`src/rtl/dot_operand_streamer_pkg.sv`:
```
// Shared definitions for the dot-product operand path.
// Used by the streamer and by the dot-product control block.
package dot_operand_streamer_pkg;

    localparam int unsigned ELEMENT_WIDTH = 32;
    localparam int unsigned NO_OF_UNITS   = 8;
    localparam int unsigned ADDR_WIDTH    = 16;
    localparam int unsigned CHUNK_WIDTH   = ELEMENT_WIDTH * NO_OF_UNITS;

    typedef enum logic [1:0] {
        ST_IDLE,
        ST_FETCH,
        ST_DRAIN,
        ST_DONE
    } state_e;

    function automatic logic [31:0] chunk_count(
        input logic [31:0] total,
        input int unsigned n
    );
        return (total / n) + {31'd0, (total % n) != 32'd0};
    endfunction

endpackage

```
`src/rtl/dot_operand_streamer_fifo.sv`:
```
// Two-entry chunk FIFO with a registered head and occupancy output.
// The head register drives the consumer directly.
module two_entry_chunk_fifo #(
    parameter int unsigned width = 512
) (
    input  logic             clk,
    input  logic             reset,
    input  logic             push_i,
    input  logic [width-1:0] din_i,
    input  logic             pop_i,
    output logic [width-1:0] head_o,
    output logic             valid_o,
    output logic [1:0]       occ_o
);

    logic [width-1:0] head_q, head_d;
    logic [width-1:0] tail_q, tail_d;
    logic [1:0]       cnt_q, cnt_d;

    always_comb begin
        head_d = head_q;
        tail_d = tail_q;
        cnt_d  = cnt_q;
        unique case ({push_i, pop_i})
            2'b10: begin
                if (cnt_q == 2'd0) head_d = din_i;
                else               tail_d = din_i;
                cnt_d = cnt_q + 2'd1;
            end
            2'b01: begin
                head_d = tail_q;
                cnt_d  = cnt_q - 2'd1;
            end
            2'b11: begin
                // Simultaneous push and pop keeps the count unchanged.
                if (cnt_q == 2'd2) begin
                    head_d = tail_q;
                    tail_d = din_i;
                end else begin
                    head_d = din_i;
                end
            end
            default: ;
        endcase
    end

    always_ff @(posedge clk or posedge reset) begin
        if (reset) begin
            head_q <= '0;
            tail_q <= '0;
            cnt_q  <= 2'd0;
        end else begin
            head_q <= head_d;
            tail_q <= tail_d;
            cnt_q  <= cnt_d;
        end
    end

    assign head_o  = head_q;
    assign valid_o = (cnt_q != 2'd0);
    assign occ_o   = cnt_q;

endmodule

```
`src/rtl/dot_operand_streamer.sv`:
```
// Streams two chunked vectors from memory to the dot-product block,
// zero-padding the final partial chunk.
module dot_operand_streamer
    import dot_operand_streamer_pkg::*;
#(
    parameter int unsigned element_width = ELEMENT_WIDTH,
    parameter int unsigned no_of_units   = NO_OF_UNITS,
    parameter int unsigned addr_width    = ADDR_WIDTH
) (
    input  logic                                 clk,
    input  logic                                 reset,
    input  logic                                 start,
    input  logic [31:0]                          total,
    input  logic [addr_width-1:0]                base_a,
    input  logic [addr_width-1:0]                base_b,
    output logic                                 mem_a_rd_en,
    output logic                                 mem_b_rd_en,
    output logic [addr_width-1:0]                mem_a_addr,
    output logic [addr_width-1:0]                mem_b_addr,
    input  logic [element_width*no_of_units-1:0] mem_a_rdata,
    input  logic [element_width*no_of_units-1:0] mem_b_rdata,
    output logic [element_width*no_of_units-1:0] first_row_plus_additional,
    output logic [element_width*no_of_units-1:0] vector2,
    output logic                                 outsider_read_now,
    input  logic                                 consumer_ready,
    output logic                                 busy,
    output logic                                 done
);

    localparam int unsigned CW = element_width * no_of_units;

    state_e                state_q, state_d;
    logic [31:0]           chunks_q, chunks_d;
    logic [31:0]           rem_q, rem_d;
    logic [31:0]           rd_cnt_q, rd_cnt_d;
    logic [31:0]           acc_cnt_q, acc_cnt_d;
    logic [addr_width-1:0] base_a_q, base_a_d;
    logic [addr_width-1:0] base_b_q, base_b_d;
    logic                  inflight_q, inflight_last_q;

    logic                  rd_en, pop, last_rd, last_acc;
    logic [2:0]            credit;
    logic [1:0]            occ;
    logic                  fifo_valid;
    logic [CW-1:0]         pad_a, pad_b;
    logic [2*CW-1:0]       fifo_head;

    // Credit counts the slot freed by a pop in this same cycle.
    assign pop      = fifo_valid & consumer_ready;
    assign credit   = {1'b0, occ} + {2'b0, inflight_q} - {2'b0, pop};
    assign rd_en    = (state_q == ST_FETCH) && (credit < 3'd2);
    assign last_rd  = (rd_cnt_q == chunks_q - 32'd1);
    assign last_acc = (acc_cnt_q == chunks_q - 32'd1);

    always_comb begin
        state_d   = state_q;
        chunks_d  = chunks_q;
        rem_d     = rem_q;
        rd_cnt_d  = rd_cnt_q;
        acc_cnt_d = acc_cnt_q;
        base_a_d  = base_a_q;
        base_b_d  = base_b_q;
        if (pop) acc_cnt_d = acc_cnt_q + 32'd1;
        unique case (state_q)
            ST_IDLE: begin
                if (start) begin
                    chunks_d  = chunk_count(total, no_of_units);
                    rem_d     = total % no_of_units;
                    rd_cnt_d  = 32'd0;
                    acc_cnt_d = 32'd0;
                    base_a_d  = base_a;
                    base_b_d  = base_b;
                    state_d   = (total == 32'd0) ? ST_DONE : ST_FETCH;
                end
            end
            ST_FETCH: begin
                if (rd_en) begin
                    rd_cnt_d = rd_cnt_q + 32'd1;
                    if (last_rd) state_d = ST_DRAIN;
                end
            end
            ST_DRAIN: begin
                if (pop && last_acc) state_d = ST_DONE;
            end
            ST_DONE: state_d = ST_IDLE;
            default: state_d = ST_IDLE;
        endcase
    end

    always_ff @(posedge clk or posedge reset) begin
        if (reset) begin
            state_q         <= ST_IDLE;
            chunks_q        <= 32'd0;
            rem_q           <= 32'd0;
            rd_cnt_q        <= 32'd0;
            acc_cnt_q       <= 32'd0;
            base_a_q        <= '0;
            base_b_q        <= '0;
            inflight_q      <= 1'b0;
            inflight_last_q <= 1'b0;
        end else begin
            state_q         <= state_d;
            chunks_q        <= chunks_d;
            rem_q           <= rem_d;
            rd_cnt_q        <= rd_cnt_d;
            acc_cnt_q       <= acc_cnt_d;
            base_a_q        <= base_a_d;
            base_b_q        <= base_b_d;
            inflight_q      <= rd_en;
            inflight_last_q <= rd_en & last_rd;
        end
    end

    always_comb begin
        pad_a = mem_a_rdata;
        pad_b = mem_b_rdata;
        for (int i = 0; i < int'(no_of_units); i++) begin
            if (inflight_last_q && rem_q != 32'd0 && 32'(i) >= rem_q) begin
                pad_a[i*element_width +: element_width] = '0;
                pad_b[i*element_width +: element_width] = '0;
            end
        end
    end

    two_entry_chunk_fifo #(
        .width(2 * CW)
    ) u_fifo (
        .clk    (clk),
        .reset  (reset),
        .push_i (inflight_q),
        .din_i  ({pad_a, pad_b}),
        .pop_i  (pop),
        .head_o (fifo_head),
        .valid_o(fifo_valid),
        .occ_o  (occ)
    );

    assign mem_a_rd_en               = rd_en;
    assign mem_b_rd_en               = rd_en;
    assign mem_a_addr                = base_a_q + rd_cnt_q[addr_width-1:0];
    assign mem_b_addr                = base_b_q + rd_cnt_q[addr_width-1:0];
    assign first_row_plus_additional = fifo_head[2*CW-1:CW];
    assign vector2                   = fifo_head[CW-1:0];
    assign outsider_read_now         = fifo_valid;
    assign busy = (state_q == ST_FETCH) || (state_q == ST_DRAIN);
    assign done = (state_q == ST_DONE);

endmodule

```
`config.mk`:
```
export PLATFORM = asap7
export DESIGN_NAME = dot_operand_streamer
export DESIGN_NICKNAME = d
export VERILOG_FILES = /design/src/rtl/dot_operand_streamer_pkg.sv /design/src/rtl/dot_operand_streamer_fifo.sv /design/src/rtl/dot_operand_streamer.sv
export SDC_FILE = /design/constraint.sdc
export NUM_CORES = 2
export LEC_CHECK = 0
export BUFFER_PORTS_ARGS = -buffer_cell BUFx2_ASAP7_75t_R
export CAP_MARGIN = 25
export CELL_PAD_IN_SITES_DETAIL_PLACEMENT = 1
export CELL_PAD_IN_SITES_GLOBAL_PLACEMENT = 1
export CORE_MARGIN = 2
export CORE_UTILIZATION = 50
export CORNER = BC
export DETAILED_ROUTE_END_ITERATION = 10
export PLACE_DENSITY = 0.86
export SKIP_LAST_GASP = 1
export SYNTH_ARGS = -nofsm -noshare
export SYNTH_HDL_FRONTEND = slang
export SYNTH_HIERARCHICAL = 1
export SYNTH_MINIMUM_KEEP_SIZE = 0
export SYNTH_SLANG_ARGS = --single-unit
```
`constraint.sdc`:
```
# times in ps, capacitances in fF
create_clock -name clk -period 7910 [get_ports clk]
set_input_delay 1977.5 -clock clk [delete_from_list [all_inputs] [get_ports clk]]
set_output_delay 1977.5 -clock clk [all_outputs]
set_load 5 [all_outputs]
```
==> flow_metrics.env <==
export IMPL_first_pass_iters=4
export IMPL_async_flop_share=1.00
export IMPL_stdcell_area_mm2=0.00110
export IMPL_die_y_um=47.8
export IMPL_final_cell_mix="1159 x DFFASRHQNx1, 1159 x TIEHIx1, 1137 x BUFx2"
export IMPL_path_class="in -> out"
export IMPL_drc=0
export IMPL_netlist_area_um2=961
export IMPL_crit_buf_inv=3
export IMPL_critical_path_required_ps=5933
export IMPL_ys_flop_type="DFFASRHQNx1"
export IMPL_placed_cell_area_mm2=0.00107
export IMPL_core_area_mm2=0.00190
export IMPL_setup_viol=0
export IMPL_status="finished, violations left"
export IMPL_num_rows=161
export IMPL_maxSlewViolCount=285
export IMPL_ys_seq_elements=1159
export IMPL_avgSynthCellArea_um2=0.146
export IMPL_h_tree_depth=2
export IMPL_grt_use_m4=0.0546
export IMPL_grt_pass1_vias=64800
export IMPL_n_antenna_cell=0
export IMPL_busiest_layer="M2"
export IMPL_cts_tree="built"
export IMPL_cp_end_kind="primary output"
export IMPL_max_stage_delay_ps=56
export IMPL_cts_root_buf="BUFx16f"
export IMPL_timing_fmax_mhz=242
export IMPL_final_nets=9038
export IMPL_numPortBuffers=1128
export IMPL_worst_pin_slew_ps=498
export IMPL_start_kind="primary input"
export IMPL_cts_resized=0
export IMPL_grt_use_m3=0.293
export IMPL_routed_via_density=7.87
export IMPL_critPathMaxFanout=13
export IMPL_cts_sinks=1159
export IMPL_wire_per_inst_um=3.13
export IMPL_grt_max_degree=127
export IMPL_post_route_period_util=0.523
export IMPL_gp_congestion=0.576
export IMPL_ios=1129
export IMPL_ys_warn_count=33
export IMPL_first_iter_violations=1616
export IMPL_routed_wl_um=27900
export IMPL_vias=70100
export IMPL_track_usage=0.140
export IMPL_ys_seq_area_frac=0.457
export IMPL_cts_clk_slew_worst_paths_ps=13
export IMPL_crit_arrival_ps=2158
export IMPL_hpwl_um=19900
export IMPL_clock_path_buffers=3
export IMPL_grt_overflow=0
export IMPL_cts_hold_buf=0
export IMPL_cts_buffers=60
export IMPL_leakage_nw=547
export IMPL_area_growth_pct=14.8
export IMPL_ant_nets=0
export IMPL_path_common_cell="BUFx2"
export IMPL_cap_violations=0
export IMPL_die_w_um=47.8
export IMPL_initial_utilization=0.505
export IMPL_grt_first_pass_wirelength_um=40500
export IMPL_slew_headroom=-0.556
export IMPL_cpMaxStageDelayCell="OR4x1"
export IMPL_violations="slew limit"
export IMPL_clk_latency_ps=83
export IMPL_cts_setup_buffers=0
export IMPL_hold_viol=0
export IMPL_rsz0062_at_grt="no"
export IMPL_skew_ps=12.3
export IMPL_synth_cell_types=45
export IMPL_drive_above_1_share=0.373
export IMPL_fillers=13300
export IMPL_crit_chain="BUFx2, NAND2x1, OA31x2, OR4x1, INVx1, BUFx2"
export IMPL_tns_ps=0
export IMPL_ir_drop_uv=453
export IMPL_path_delay_family="simple AND/OR/NAND/NOR gates"
export IMPL_gr_usage_m2=0.300
export IMPL_die_area_mm2=0.00229
export IMPL_finalCriticalPeriod_ps=4136
export IMPL_synthCells=6591
export IMPL_holdCritPathClass="reg -> reg"
export IMPL_power_density_mw_per_mm2=972
[final cells by class]
| cell class | instances | area, µm² | area share |
|---|---|---|---|
| Clock buffer | 97 | 31.9 | 0.0289 |
| Clock inverter | 16 | 1.74 | 0.00157 |
| Inverter | 556 | 24.4 | 0.0221 |
| Multi-Input combinational cell | 4313 | 451 | 0.409 |
| Sequential cell | 1159 | 439 | 0.398 |
| Tap cell | 403 | 11.8 | 0.0106 |
| Tie cell | 1159 | 50.7 | 0.0459 |
| Timing Repair Buffer | 1205 | 92.5 | 0.0838 |
[per-stage QoR]
stage                     hold slack, ps  cells   util  total power, W  worst slack [ps]
final                               38.7   8908  0.580         0.00107              3775
after global routing                39.3   8908  0.580         0.00110              3772
after CTS                           38.8   8905  0.579         0.00107              3777
after detailed placement            38.6   8792  0.562        0.000867              3778
after global placement              38.3   8789  0.561        0.000860              3781
after floorplan                     37.3   7748      -        0.000744              3806
[layer usage]
metal	vias to the layer above	wire length, µm	share of wire
M4	869	3440	0.12
M5	20	1470	0.053
M7	-	2	0.000072
M6	20	0	0
M1	24400	-	-
M2	39900	9100	0.33
M3	4833	13900	0.50
[synth_stat cells (25+ instances only)]
cell         number  share of area
DFFASRHQNx1    1159           0.46
AND2x2         1003          0.091
NAND2x1         604          0.055
OA21x2          590          0.063
INVx1           554          0.025
AOI21x1         539          0.065
AO21x1          537          0.049
OAI22x1         513          0.078
BUFx2           396          0.030
BUFx3           101         0.0092
XNOR2x2          93          0.016
AND3x1           75         0.0068
XOR2x2           72          0.012
BUFx4f           53         0.0064
OR3x1            47         0.0043
OAI21x1          33         0.0040
OR2x2            32         0.0029
AND4x1           27         0.0029
OR5x1            25         0.0030
[logic make-up after synthesis]
group	synth area share
compound gates	0.266
xor+xnor	0.0275
fa+ha+maj	0.00331
buf+inv	0.0736
flops	0.457
other cells	0.0000910
simple gates	0.172
[worst paths after layout]
check	start	to	slack [ps]	depth (start not counted)
worst min-delay path	u_fifo/head_o[85]$_DFFE_PP0P_	u_fifo/head_o[85]$_DFFE_PP0P_	39	1
worst max register to register	u_fifo/occ_o[0]$_DFFE_PP0P_	u_fifo/head_o[230]$_DFFE_PP0P_	7212	11
worst min register to register	u_fifo/head_o[85]$_DFFE_PP0P_	u_fifo/head_o[85]$_DFFE_PP0P_	39	1
worst max-delay path	consumer_ready	mem_b_rd_en	3775	6
max in group asynchronous	reset	u_fifo/head_o[282]$_DFFE_PP0P_	5617	5
min in group asynchronous	reset	base_a_q[2]$_DFFE_PP0P_	1910	2
[flip-flops by register name (all words and copies together) (netlist names)]
| signal | count |
|---|---|
| inflight_last_q | 1 |
| base_b_q | 16 |
| rem_q | 3 |
| base_a_q | 16 |
| rd_cnt_q | 32 |
| chunks_q | 30 |
| u_fifo/occ_o | 2 |
| u_fifo/head_o | 512 |
| acc_cnt_q | 32 |
| state_q | 2 |
| inflight_q | 1 |
| u_fifo/tail_q | 512 |
[where the power goes]
part	leakage, nW	switching, W	internal [W]	total (W)
clock	33.5	0.0000815	0.000121	0.000203
sequential	135	0.0000561	0.000279	0.000336
combinational	379	0.000306	0.000228	0.000534
total	547	0.000443	0.000629	0.00107
Note: power is estimated with default switching activity, not from simulation.
